### src/rtl/reset_domain_sequencer.sv
// reset_domain_sequencer
// Releases NUM_DOMAINS fabric reset domains in index order once the PLL is
// locked. It then serves per-domain soft-reset requests one at a time, each
// with a quiesce handshake that has a timeout. If PLL lock is lost, every
// domain is dropped back into reset and the release sequence runs again.
//
// Ports:
//   CLK             system clock
//   FABRIC_RESET_N  async active-low reset (deassertion already synchronous)
//   PLL_LOCK        async lock indication, 2-flop synchronised to lock_s
//   SOFT_RST_REQ    per-domain level soft-reset request
//   QUIESCE_ACK     per-domain "idle, safe to reset" acknowledge
//   DOMAIN_RESET_N  per-domain active-low reset, registered
//   QUIESCE_REQ     per-domain drain request, registered
//   SOFT_RST_ACK    per-domain one-cycle completion pulse
//   SEQ_DONE        all domains released and block idle in RUN
//   TIMEOUT_ERR     sticky quiesce-timeout flag
module reset_domain_sequencer #(
  parameter int NUM_DOMAINS     = 4,
  parameter int CNT_W           = 16,
  parameter int INIT_DELAY      = 16,
  parameter int STAGE_DELAY     = 8,
  parameter int HOLD_CYCLES     = 4,
  parameter int QUIESCE_TIMEOUT = 32
) (
  input  logic                   CLK,
  input  logic                   FABRIC_RESET_N,
  input  logic                   PLL_LOCK,
  input  logic [NUM_DOMAINS-1:0] SOFT_RST_REQ,
  input  logic [NUM_DOMAINS-1:0] QUIESCE_ACK,
  output logic [NUM_DOMAINS-1:0] DOMAIN_RESET_N,
  output logic [NUM_DOMAINS-1:0] QUIESCE_REQ,
  output logic [NUM_DOMAINS-1:0] SOFT_RST_ACK,
  output logic                   SEQ_DONE,
  output logic                   TIMEOUT_ERR
);

  // A programmed delay of zero behaves like a delay of one cycle.
  localparam int INIT_EFF  = (INIT_DELAY      == 0) ? 1 : INIT_DELAY;
  localparam int STAGE_EFF = (STAGE_DELAY     == 0) ? 1 : STAGE_DELAY;
  localparam int HOLD_EFF  = (HOLD_CYCLES     == 0) ? 1 : HOLD_CYCLES;
  localparam int QTO_EFF   = (QUIESCE_TIMEOUT == 0) ? 1 : QUIESCE_TIMEOUT;
  localparam int IDX_W     = (NUM_DOMAINS > 1) ? $clog2(NUM_DOMAINS) : 1;
  localparam logic [IDX_W-1:0] LAST_IDX = IDX_W'(NUM_DOMAINS - 1);

  // Reject parameter sets that the counter or output vectors cannot hold.
  if (NUM_DOMAINS < 1 || NUM_DOMAINS > 8) begin : g_bad_domains
    $error("reset_domain_sequencer: NUM_DOMAINS must be 1..8");
  end
  if (INIT_DELAY > (1 << CNT_W) - 1 || STAGE_DELAY > (1 << CNT_W) - 1 ||
      HOLD_CYCLES > (1 << CNT_W) - 1 || QUIESCE_TIMEOUT > (1 << CNT_W) - 1) begin : g_bad_delay
    $error("reset_domain_sequencer: a delay parameter exceeds 2**CNT_W-1");
  end

  typedef enum logic [2:0] {
    ST_WAIT_LOCK,
    ST_INIT_WAIT,
    ST_RELEASE,
    ST_RUN,
    ST_QUIESCE,
    ST_HOLD
  } state_t;

  state_t                 state_q, state_n;
  logic [CNT_W-1:0]       cnt_q, cnt_n, cnt_dec;
  logic [IDX_W-1:0]       idx_q, idx_n;
  logic [IDX_W-1:0]       gnt_q, gnt_n, req_idx;
  logic [NUM_DOMAINS-1:0] drn_q, drn_n;
  logic [NUM_DOMAINS-1:0] qreq_q, qreq_n;
  logic [NUM_DOMAINS-1:0] ack_q, ack_n;
  logic                   done_q, done_n;
  logic                   terr_q, terr_n;
  logic                   lock_meta, lock_s;
  logic                   req_any, terminal;

  // Two-flop synchroniser for the asynchronous PLL lock input.
  always_ff @(posedge CLK or negedge FABRIC_RESET_N) begin
    if (!FABRIC_RESET_N) begin
      lock_meta <= 1'b0;
      lock_s    <= 1'b0;
    end else begin
      lock_meta <= PLL_LOCK;
      lock_s    <= lock_meta;
    end
  end

  // Fixed-priority arbitration: the lowest requesting index wins.
  always_comb begin
    req_any = |SOFT_RST_REQ;
    req_idx = '0;
    for (int i = NUM_DOMAINS - 1; i >= 0; i--) begin
      if (SOFT_RST_REQ[i]) req_idx = IDX_W'(i);
    end
  end

  // The counter is reloaded on every state entry and stops at zero. A state's
  // exit fires on the edge that sees a count of one, so a load of D exits on
  // the D-th edge after entry.
  assign terminal = (cnt_q <= CNT_W'(1));
  assign cnt_dec  = (cnt_q == '0) ? cnt_q : cnt_q - CNT_W'(1);

  // Next-state and next-output logic. All outputs are registered, so every
  // output change below becomes visible on the edge that takes the transition.
  always_comb begin
    state_n = state_q;
    cnt_n   = cnt_q;
    idx_n   = idx_q;
    gnt_n   = gnt_q;
    drn_n   = drn_q;
    qreq_n  = qreq_q;
    ack_n   = '0;
    done_n  = 1'b0;
    terr_n  = terr_q;

    unique case (state_q)
      ST_WAIT_LOCK: begin
        drn_n  = '0;
        qreq_n = '0;
        if (lock_s) begin
          state_n = ST_INIT_WAIT;
          cnt_n   = CNT_W'(INIT_EFF);
        end
      end
      ST_INIT_WAIT: begin
        if (terminal) begin
          drn_n[0] = 1'b1;
          if (NUM_DOMAINS == 1) begin
            state_n = ST_RUN;
          end else begin
            state_n = ST_RELEASE;
            idx_n   = IDX_W'(1);
            cnt_n   = CNT_W'(STAGE_EFF);
          end
        end else begin
          cnt_n = cnt_dec;
        end
      end
      ST_RELEASE: begin
        if (terminal) begin
          drn_n[idx_q] = 1'b1;
          if (idx_q == LAST_IDX) begin
            state_n = ST_RUN;
          end else begin
            idx_n = idx_q + IDX_W'(1);
            cnt_n = CNT_W'(STAGE_EFF);
          end
        end else begin
          cnt_n = cnt_dec;
        end
      end
      ST_RUN: begin
        // SEQ_DONE is held low on a grant edge so it never glitches high.
        if (req_any) begin
          state_n         = ST_QUIESCE;
          gnt_n           = req_idx;
          qreq_n[req_idx] = 1'b1;
          cnt_n           = CNT_W'(QTO_EFF);
        end else begin
          done_n = 1'b1;
        end
      end
      ST_QUIESCE: begin
        // An acknowledge arriving together with the timeout still counts as
        // a clean handshake.
        if (QUIESCE_ACK[gnt_q] || terminal) begin
          if (!QUIESCE_ACK[gnt_q]) terr_n = 1'b1;
          state_n       = ST_HOLD;
          qreq_n[gnt_q] = 1'b0;
          drn_n[gnt_q]  = 1'b0;
          cnt_n         = CNT_W'(HOLD_EFF);
        end else begin
          cnt_n = cnt_dec;
        end
      end
      ST_HOLD: begin
        if (terminal) begin
          state_n      = ST_RUN;
          drn_n[gnt_q] = 1'b1;
          ack_n[gnt_q] = 1'b1;
        end else begin
          cnt_n = cnt_dec;
        end
      end
      default: begin
        state_n = ST_WAIT_LOCK;
        drn_n   = '0;
        qreq_n  = '0;
      end
    endcase

    // Lock loss overrides everything: drop all domains with no handshake and
    // abandon any soft reset without acknowledging it.
    if (state_q != ST_WAIT_LOCK && !lock_s) begin
      state_n = ST_WAIT_LOCK;
      drn_n   = '0;
      qreq_n  = '0;
      ack_n   = '0;
      done_n  = 1'b0;
    end
  end

  // State and output registers.
  always_ff @(posedge CLK or negedge FABRIC_RESET_N) begin
    if (!FABRIC_RESET_N) begin
      state_q <= ST_WAIT_LOCK;
      cnt_q   <= '0;
      idx_q   <= '0;
      gnt_q   <= '0;
      drn_q   <= '0;
      qreq_q  <= '0;
      ack_q   <= '0;
      done_q  <= 1'b0;
      terr_q  <= 1'b0;
    end else begin
      state_q <= state_n;
      cnt_q   <= cnt_n;
      idx_q   <= idx_n;
      gnt_q   <= gnt_n;
      drn_q   <= drn_n;
      qreq_q  <= qreq_n;
      ack_q   <= ack_n;
      done_q  <= done_n;
      terr_q  <= terr_n;
    end
  end

  assign DOMAIN_RESET_N = drn_q;
  assign QUIESCE_REQ    = qreq_q;
  assign SOFT_RST_ACK   = ack_q;
  assign SEQ_DONE       = done_q;
  assign TIMEOUT_ERR    = terr_q;

endmodule

### config.mk
export PLATFORM = ihp-sg13g2
export DESIGN_NAME = reset_domain_sequencer
export DESIGN_NICKNAME = d
export VERILOG_FILES = /design/src/rtl/reset_domain_sequencer.sv
export SDC_FILE = /design/constraint.sdc
export NUM_CORES = 1
export LEC_CHECK = 0
export ABC_CLOCK_PERIOD_IN_PS = 1200
export BUFFER_PORTS_ARGS = -buffer_cell sg13g2_buf_2
export CELL_PAD_IN_SITES_DETAIL_PLACEMENT = 2
export CELL_PAD_IN_SITES_GLOBAL_PLACEMENT = 2
export CORE_AREA = 22 22 132 135
export DETAILED_ROUTE_END_ITERATION = 12
export DIE_AREA = 0 0 154 157
export PLACE_DENSITY_LB_ADDON = 0.1
export RECOVER_POWER = 100
export SYNTH_ARGS = -nofsm -noshare
export SYNTH_HDL_FRONTEND = slang
export SYNTH_SLANG_ARGS = --single-unit
### constraint.sdc
create_clock -name CLK -period 1.2 [get_ports CLK]
set_input_delay 0.06 -clock CLK [delete_from_list [all_inputs] [get_ports CLK]]
set_output_delay 0.06 -clock CLK [all_outputs]
set_load 0.01 [all_outputs]
==> flow_summary.yaml, run 1 <==
routing:
  wl_per_cell_um: 28.64
  drt_pre_antenna_iters: 4
  drtAntennaViolNets: 0
  num_vias: 2543
  via_per_inst: 5.984
  drc_errors: 0
  drt_wl_total_um: 12170
  drt_iter0_markers: 111
sta:
  fin_crit_ps: 1428
  finClkSkew_ps: 9.064
  fmax_mhz: 700.3
  fin_setup_tns_ps: -4775
  fin_crit_sh: 1.190
  rsz0062_at_grt: "true"
  hold_viol: 0
  maxSlewViolCount: 0
  fin_ws_ps: -228.0
  tightestPinTransition_ps: 270.3
  setup_viol: 32
  drv_fanout: 0
  max_slew_margin: 0.8922
hold_path:
  hold_end: "gnt_q[0]"
  holdCritPathClass: "input pin to flip-flop"
  hold_path_depth: 4
  min_from: "SOFT_RST_REQ[0]"
floorplan:
  pin_count: 25
  dieArea_um2: 24180
  rows: 29
  dieHeight_um: 157
  die_w_um: 154
  start_util: 0.3411
  num_tap_cells: 0
  design.core.area_um2: 12050
cells_and_area:
  fillers: 824
  nets: 437
  fin_cells: 425
  mostFrequentLayoutCells: "buf_1, o21ai_1, dfrbpq_1"
  mostFrequentLayoutCell: "buf_1"
  register_area_um2: 1920
  area_growth_syn_to_layout_pct: 35.63
  multi_input_area_um2: 2128
  drive_gt1_frac: 0.1906
  n_antenna_cell: 0
  utilization: 0.4626
clock_network:
  cts_buffer_depth: 2
  clock_tree.root_cell: "buf_4"
  clock_latency_ps: 230
  cts.sinks: 39
  clk_pin_slew_ps: 50
  cts_inserted_buffers: 9
  cts_max_level: 3
  cts_tree: "built"
synth:
  yosysSeqAreaShare: 0.4649
  synthTopCellsByArea: "dfrbpq_1, o21ai_1, a21oi_1"
  syn_avg_cell_area_um2: 15.00
  synth_nets: 285
  synthCells: 274
  synth.distinct_cells: 30
  netlist_area_um2: 4110
  ys_ff_latch: 39
  synth_area_leader_cell: "dfrbpq_1"
  synth_top_area_share: 0.4649
  yosys_warnings: 1
pwr:
  ir_drop_uv: 13630
  p_total_mw: 6.229
  pwr-share-clk: 0.100
  leakagePower_nw: 422.8
  p_per_area_nw_per_um2: 1117
  combPwrFrac: 0.528
  power.share.switching: 0.3615
  seqPwrFrac: 0.373
  p_int_mw: 3.977
  switching_power_mw: 2.252
worst_setup_path:
  slowest_delay_ps: 220
  required_ps: 1300
  path_cells: "nor4_2 -> nand4_1 -> a221oi_1 -> buf_2 -> buf_1 -> nor2_1 -> o21ai_1 -> nand3_1"
  crit_type: "flip-flop to flip-flop"
  crit_path_max_fanout: 5
  cp.arrival_ps: 1530
  worstReg2RegEnd: "cnt_q[3]"
  crit_path_end_kind: "flip-flop"
  r2r_cells: 8
  r2r-start: "cnt_q[15]"
  slowest_stage: "nand4_1"
  reg2reg_slack_ps: -230
  critPathLaunchType: "flip-flop"
flow_run:
  maxCapViolCount: 0
global_route:
  grt_pass1_wl_um: 18270
  grt_use_total: 0.06832
  grt_start_max_net_pins: 9
  antenna_found_initial: 0
  grt-ovfl-total: 0
  grt_pass1_vias: 2713
placed_design:
  port_buffers: 24
  dp_hpwl_um: 8706
  gp_congestion: 0.5211
  dp_slack_ps: -163.1
  dp.cells: 385
status:
  outcome: "finished, violations left"
  violations: "negative setup slack"
-- per-stage QoR --
stage / hold slack [ps] / cell area [um2]
after floorplan: 92.23 / 4111
after global placement: 152.0 / 5039
after detailed placement: 152.9 / 5039
after CTS: 75.79 / 5436
after global routing: 93.49 / 5574
final: 83.58 / 5574
-- worst max-delay path by stage --
stage | startpoint | end | slack, ps
2_1_floorplan | cnt_q[4] | cnt_q[11] | -60
3_3_place_gp | cnt_q[8] | QUIESCE_REQ[0] | -170
3_5_place_dp | cnt_q[9] | QUIESCE_REQ[0] | -160
4_1_cts | cnt_q[15] | cnt_q[3] | -140
5_1_grt | cnt_q[2] | cnt_q[3] | -310
6_report | cnt_q[15] | cnt_q[3] | -230
-- Yosys cell counts, drive strengths merged --
| library cell | number |
|---|---|
| nand2 | 18 |
| nand4 | 5 |
| a21o | 5 |
| a21oi | 26 |
| a22oi | 3 |
| dfrbpq | 39 |
| inv | 14 |
| nand3b | 3 |
| and3 | 3 |
| nor3 | 11 |
| buf | 12 |
| nand2b | 7 |
| o21ai | 42 |
| nor2 | 31 |
| and4 | 1 |
| mux4 | 1 |
| or3 | 4 |
| mux2 | 1 |
| nor2b | 13 |
| nor4 | 6 |
| or2 | 7 |
| a221oi | 4 |
| xnor2 | 1 |
| and2 | 5 |
| nand3 | 12 |
-- sequential cells by signal, summed over array words and instances, names as in the netlist, 2 cells and up --
register,cells
gnt_q,2
idx_q,2
DOMAIN_RESET_N,4
SOFT_RST_ACK,4
cnt_q,16
QUIESCE_REQ,4
state_q,3
-- cell families (layout without fill, tap and decap cells) --
| logic type | after synthesis | after routing | synth area share |
|---|---|---|---|
| AND/OR/NAND/NOR | 126 | 126 | 0.2830 |
| buffers and inverters | 26 | 177 | 0.04724 |
| flip-flops | 39 | 39 | 0.4649 |
| multiplexers | 2 | 2 | 0.01369 |
| AO/OA/AOI/OAI | 80 | 80 | 0.1876 |
| XOR/XNOR | 1 | 1 | 0.003532 |
-- area by class of cell --
type | instances | share of cell area
Sequential cell | 39 | 0.3444
Inverter | 14 | 0.01367
Clock buffer | 9 | 0.02344
Timing Repair Buffer | 153 | 0.2357
Multi-Input combinational cell | 209 | 0.3818
Clock inverter | 1 | 0.0009766
-- critical path, delay by kind of cell, from the launching register on --
kind | cells | cell delay [ps]
AO/OA/AOI/OAI | 2 | 310
AND/OR/NAND/NOR | 4 | 540
buffers and inverters | 2 | 260
flip-flops | 1 | 200
-- routing by layer --
metal   vias to the layer above  routed length, um  global-route usage
Metal1                     1304                  -                   -
Metal2                     1221               6765              0.1742
Metal3                       18               5274              0.1066
Metal4                        0                132            0.001367
Metal5                        -                  0                   0
-- power groups by stage --
stage	sequential [mW]	combinational, mW	clock, mW
finish	2.32	3.29	0.622
global route	2.34	3.61	0.689
CTS	2.31	3.02	0.628
detailed placement	2.34	2.67	0
global placement	2.32	2.63	0
floorplan	2.34	1.50	0
-- what timing repair did --
action / CTS / global route
setup buffers: 17 / 13
pin swaps: 21 / 24
endpoints found under the hold margin: 1 / 0
endpoints found under the setup margin: 31 / 37
gates resized for setup: 29 / 24
hold buffers: 1 / 0
No activity file was read; power rests on OpenSTA's default activity.
==> inputs of run 2 (changes only) <==
- HOLD_SLACK_MARGIN: unset -> 0.03
- PLACE_DENSITY_LB_ADDON: 0.1 -> 0.05
==> run 2 against run 1 <==
- the run still ends with negative setup slack unresolved
- die area stayed put
- clock-buffer cell count stayed put
- global-route usage is 0.18 points higher
- final cell count is 0.24% higher
- combinational power is 2% higher
- routed wire length is 1.8% higher
- fmax is 0.70% higher
- sequential power hardly changed
- clock power is 3.5% lower
- highest routed layer unchanged
==> flow_summary.yaml, run 2 (synthesis gave the netlist of run 1 again) <==
status:
  outcome: "finished, violations left"
  violations: "negative setup slack"
routing:
  drt_wl_total_um: 12400
  drt_iter0_markers: 105
  wl_metal4_um: 288
  via_per_inst: 5.937
  num_vias: 2529
  drtAntennaViolNets: 0
  routedLengthmetal2_um: 7321
  dr_wl_metal3_um: 4787
  wl_per_cell_um: 29.10
  drt_pre_antenna_iters: 4
  drc_errors: 0
pwr:
  leakagePower_nw: 417.6
  p_per_area_nw_per_um2: 1115
  ir_drop_uv: 13530
  p_total_mw: 6.301
cells_and_area:
  area_growth_syn_to_layout_pct: 37.53
  drive_gt1_frac: 0.2089
  fin_cells: 426
  fillers: 828
  nets: 438
  mostFrequentLayoutCells: "buf_1, o21ai_1, dfrbpq_1"
  n_antenna_cell: 0
  top_register: "cnt_q"
  design_area_um2: 5652
  mostFrequentLayoutCell: "buf_1"
  largest_register_ffs: 16
worst_setup_path:
  path_delay_family: "simple AND/OR/NAND/NOR gates"
  cp.arrival_ps: 1530
  crit_path_max_fanout: 4
  slowest_delay_ps: 230
  required_ps: 1320
  cp.buffers_inverters: 2
  crit_type: "flip-flop to flip-flop"
  path_cells: "nor4_2 -> nand4_1 -> buf_4 -> buf_1 -> a221oi_1 -> mux2_1 -> a21oi_2 -> nor2_1"
  slowest_stage: "a221oi_1"
  crit_path_end_kind: "flip-flop"
  critPathLaunchType: "flip-flop"
clock_network:
  cts.sinks: 39
  clock_tree.root_cell: "buf_4"
  cts_max_level: 3
  cts_inserted_buffers: 9
  cts_buffer_depth: 2
  cts_tree: "built"
  clk_pin_slew_ps: 50
  clock_latency_ps: 230
global_route:
  grt_start_max_net_pins: 9
  grt_use_metal3: 0.1002
  grt_use_total: 0.07007
  grt-ovfl-total: 0
  grt_use_metal4: 0.002148
  grt_pass1_wl_um: 18860
  antenna_found_initial: 0
  grt_pass1_vias: 2764
  grt_busiest_layer: "Metal2"
  grt_util_metal2: 0.1902
sta:
  tightestPinTransition_ps: 261.6
  fin_crit_sh: 1.182
  fin_ws_ps: -218.1
  setup_viol: 35
  drv_fanout: 0
  holdWs_ps: 124.9
  finClkSkew_ps: 5.213
  fin_crit_ps: 1418
  rsz0062_at_grt: "true"
  fmax_mhz: 705.2
  max_slew_margin: 0.8957
  maxSlewViolCount: 0
  hold_viol: 0
flow_run:
  maxCapViolCount: 0
placed_design:
  dp.cells: 396
  port_buffers: 24
  place_area_um2: 5089
  dp_slack_ps: -193.6
  gp_congestion: 0.4944
  dp_hpwl_um: 9448
floorplan:
  design.core.area_um2: 12050
  start_util: 0.3411
  num_tap_cells: 0
  rows: 29
  dieHeight_um: 157
  dieArea_um2: 24180
  pin_count: 25
  die_w_um: 154
hold_path:
  holdCritPathClass: "input pin to flip-flop"
==> run 2: cell count changes in the layout (fill, tap and decap cells not counted), moves of 3 or more <==
cell / previous run / this run
a21oi_1: 19 / 16
buf_1: 118 / 115
nor2_2: 8 / 5
a21oi_2: 7 / 10
nor2_1: 23 / 26
==> run 2: per-stage QoR <==
stage               TNS [ps]  utilization
floorplan             -571.8            -
global placement       -2691       0.4224
detailed placement     -4222       0.4224
CTS                    -4477       0.4591
global route           -7374       0.4691
finish                 -4500       0.4691
==> run 2: layer usage <==
| metal | vias to the layer above | share of wire |
|---|---|---|
| Metal1 | 1307 | - |
| Metal2 | 1188 | 0.59 |
| Metal3 | 34 | 0.39 |
| Metal4 | 0 | 0.023 |
| Metal5 | - | 0 |
==> run 2: power by group <==
group,switching [mW],total [mW],internal [mW]
sequential,0.142,2.34,2.19
clock,0.322,0.600,0.278
combinational,1.79,3.36,1.57
total,2.25,6.30,4.05
==> run 2: worst paths after layout <==
kind	startpoint	end	slack [ps]	cells past startpoint
setup / recovery	cnt_q[15]	QUIESCE_REQ[0]	-220	8
hold / removal	SOFT_RST_REQ[1]	QUIESCE_REQ[1]	120	4
setup reg to reg	cnt_q[15]	QUIESCE_REQ[0]	-220	8
hold reg to reg	lock_meta	lock_s	200	0
max in group asynchronous	FABRIC_RESET_N	cnt_q[13]	560	3
min in group asynchronous	FABRIC_RESET_N	SOFT_RST_ACK[0]	150	1
==> run 2: timing repair <==
item | 4_1_cts | 5_1_grt
endpoints found under the setup margin | 33 | 37
pin swaps | 31 | 30
hold buffers | 1 | 0
setup buffers | 55 | 10
resized for setup | 38 | 23
gates cloned | 0 | 0
endpoints found under the hold margin | 1 | 0
==> run 2: area by class of cell <==
class | instances | area [um2] | area share
inverters | 14 | 76.20 | 0.01348
flip-flops and latches | 39 | 1920 | 0.3396
repair buffers | 154 | 1368 | 0.2421
clock buffers | 9 | 130.6 | 0.02311
multi-input cells | 209 | 2152 | 0.3807
clock inverters | 1 | 5.443 | 0.0009631
==> run 2: worst register-to-register path, stage delays in order (launching register included) <==
cell,delay (ps)
dfrbpq_2,190
nor4_2,210
nand4_1,140
buf_4,120
buf_1,90
a221oi_1,230
mux2_1,220
a21oi_2,60
nor2_1,30
==> inputs of run 3 (changes only) <==
- ABC_AREA: unset -> 1
- CORE_AREA: 22 22 132 135 -> 22 22 134 137
- DIE_AREA: 0 0 154 157 -> 0 0 156 159
==> run 3 against run 2 <==
- the run still ends with negative setup slack unresolved
- clock-buffer cell count unchanged
- critical path type unchanged
- global-route usage down 0.60 points
- highest routed layer unchanged
- critical endpoint is now DOMAIN_RESET_N[3]
- core utilization down 3.6 points
- synthesized cell count up 12%
==> flow_summary.yaml, run 3 <==
flow_run:
  maxCapViolCount: 0
clock_network:
  clock_tree.root_cell: "buf_4"
  cts_tree: "built"
  cts_inserted_buffers: 9
  cts_max_level: 3
  cts.sinks: 39
  cts_buffer_depth: 2
  clk_pin_slew_ps: 50
  clock_latency_ps: 230
worst_setup_path:
  crit_path_end_kind: "flip-flop"
  cp.depth: 10
  crit_start: "gnt_q[1]"
  critPathLaunchType: "flip-flop"
  required_ps: 1310
  reg2reg_slack_ps: -8
  cp.buffers_inverters: 4
  critPathCapture: "DOMAIN_RESET_N[3]"
  r2r_cells: 10
  path_delay_family: "simple AND/OR/NAND/NOR gates"
  r2r-start: "gnt_q[1]"
  crit_path_max_fanout: 7
  cp.arrival_ps: 1320
  path_cells: "buf_1 -> nand3_1 -> nand2_2 -> nor3_2 -> buf_2 -> nor2b_2 -> nor2_2 -> buf_8 -> buf_1 -> o21ai_1"
  slowest_delay_ps: 220
  critPathMostFrequentCell: "buf_1"
  slowest_stage: "dfrbpq_2"
  crit_type: "flip-flop to flip-flop"
  worstReg2RegEnd: "DOMAIN_RESET_N[3]"
sta:
  fin_crit_ps: 1208
  drv_fanout: 0
  hold_viol: 0
  setup_viol: 3
  fin_setup_tns_ps: -14.77
  tightestPinTransition_ps: 256.4
  holdWs_ps: 95.10
  fmax_mhz: 827.7
  fin_crit_sh: 1.007
  rsz0062_at_grt: "true"
  fin_ws_ps: -8.109
  finClkSkew_ps: 8.177
  max_slew_margin: 0.8978
  maxSlewViolCount: 0
synth:
  yosysSeqAreaShare: 0.4574
  yosys.cell_count.top_type: "nand2_1"
  synth_nets: 319
  netlist_area_um2: 4177
  ys_ff_latch: 39
  yosys_warnings: 1
  synth_top_area_share: 0.4574
  syn_avg_cell_area_um2: 13.56
  synth.distinct_cells: 26
  synthTopCellsByArea: "dfrbpq_1, nand2_1, nor2_1"
  synthTopCellsByCount: "nand2_1, dfrbpq_1, nor2_1"
  synthCells: 308
  synth-main-ff-cell: "dfrbpq_1"
  synth_area_leader_cell: "dfrbpq_1"
cells_and_area:
  mostFrequentLayoutCell: "buf_1"
  largest_register_ffs: 16
  nets: 452
  mostFrequentLayoutCells: "buf_1, nand2_1, dfrbpq_1, inv_1, o21ai_1"
  utilization: 0.4326
  area_growth_syn_to_layout_pct: 31.36
  fin_cells: 440
  top_register: "cnt_q"
  drive_gt1_frac: 0.2227
  design_area_um2: 5487
  n_antenna_cell: 0
placed_design:
  port_buffers: 24
  gp_congestion: 0.4748
  dp.cells: 407
  dp_slack_ps: -77.70
  dp_hpwl_um: 9013
  place_area_um2: 4993
global_route:
  grt_pass1_wl_um: 17520
  grt-ovfl-total: 0
  grt_pass1_vias: 2664
  grt_use_total: 0.06406
  grt_start_max_net_pins: 9
  antenna_found_initial: 0
floorplan:
  num_tap_cells: 0
  design.core.area_um2: 12680
  dieArea_um2: 24800
  pin_count: 25
  dieHeight_um: 159
  die_w_um: 156
  rows: 30
  start_util: 0.3293
routing:
  drt_pre_antenna_iters: 4
  wl_per_cell_um: 26.18
  drt_wl_total_um: 11520
  via_per_inst: 5.561
  drt_iter0_markers: 109
  drtAntennaViolNets: 0
  num_vias: 2447
  drc_errors: 0
status:
  outcome: "finished, violations left"
  violations: "negative setup slack"
hold_path:
  hold_path_depth: 4
  holdCritPathClass: "input pin to flip-flop"
pwr:
  leakagePower_nw: 461.9
  p_total_mw: 6.156
  ir_drop_uv: 9636
  p_per_area_nw_per_um2: 1122
==> run 3: final cells by class <==
class                           instances  area, um2
Multi-Input combinational cell        226       2077
Timing Repair Buffer                  123       1069
Sequential cell                        39       1925
Inverter                               42      279.4
Clock buffer                            9      130.6
Fill cell                             902       7196
Clock inverter                          1      5.443
==> run 3: kinds of logic (layout without fill, tap and decap cells) <==
logic type                Yosys count  in the layout  synth area share
and+or+nand+nor                   165            165            0.3262
AOI/OAI and AO/OA                  53             53            0.1194
buffers and inverters              43            175           0.06820
DFF                                39             39            0.4574
xor gates and xnor gates            7              7           0.02433
muxes                               1              1          0.004344
==> run 3: power breakdown <==
part	internal [mW]	switching (mW)
clock network	0.278	0.325
registers	2.31	0.203
logic	1.29	1.74
total	3.88	2.27
==> run 3: layer usage <==
metal   routed length (um)  global-route usage  vias to the layer above  share of wire
Metal5                   0                   0                        -              0
Metal2                7018              0.1743                     1145           0.61
Metal1                   -                   -                     1291              -
Metal4                  77                   0                        0         0.0067
Metal3                4421             0.09109                       11           0.38
==> run 3: what timing repair did <==
action	CTS	global route
pin swaps	9	16
hold endpoints to repair	1	0
hold buffers	1	0
setup buffers	10	14
resized for setup	11	32
setup endpoints to repair	31	33
==> run 3: worst min-delay path, delay by kind of cell <==
kind | cells | cell delay, ps
and+or+nand+nor | 1 | 50
buffers and inverters | 1 | 60
AOI/OAI and AO/OA | 2 | 110
==> run 3: worst min path at each step <==
stage / startpoint / end / slack, ps
final: SOFT_RST_REQ[0] / gnt_q[1] / 100
after global routing: SOFT_RST_REQ[0] / gnt_q[1] / 80
after CTS: FABRIC_RESET_N / cnt_q[13] / 50
after detailed placement: PLL_LOCK / lock_meta / 150
after global placement: PLL_LOCK / lock_meta / 150
after floorplan: PLL_LOCK / lock_meta / 90
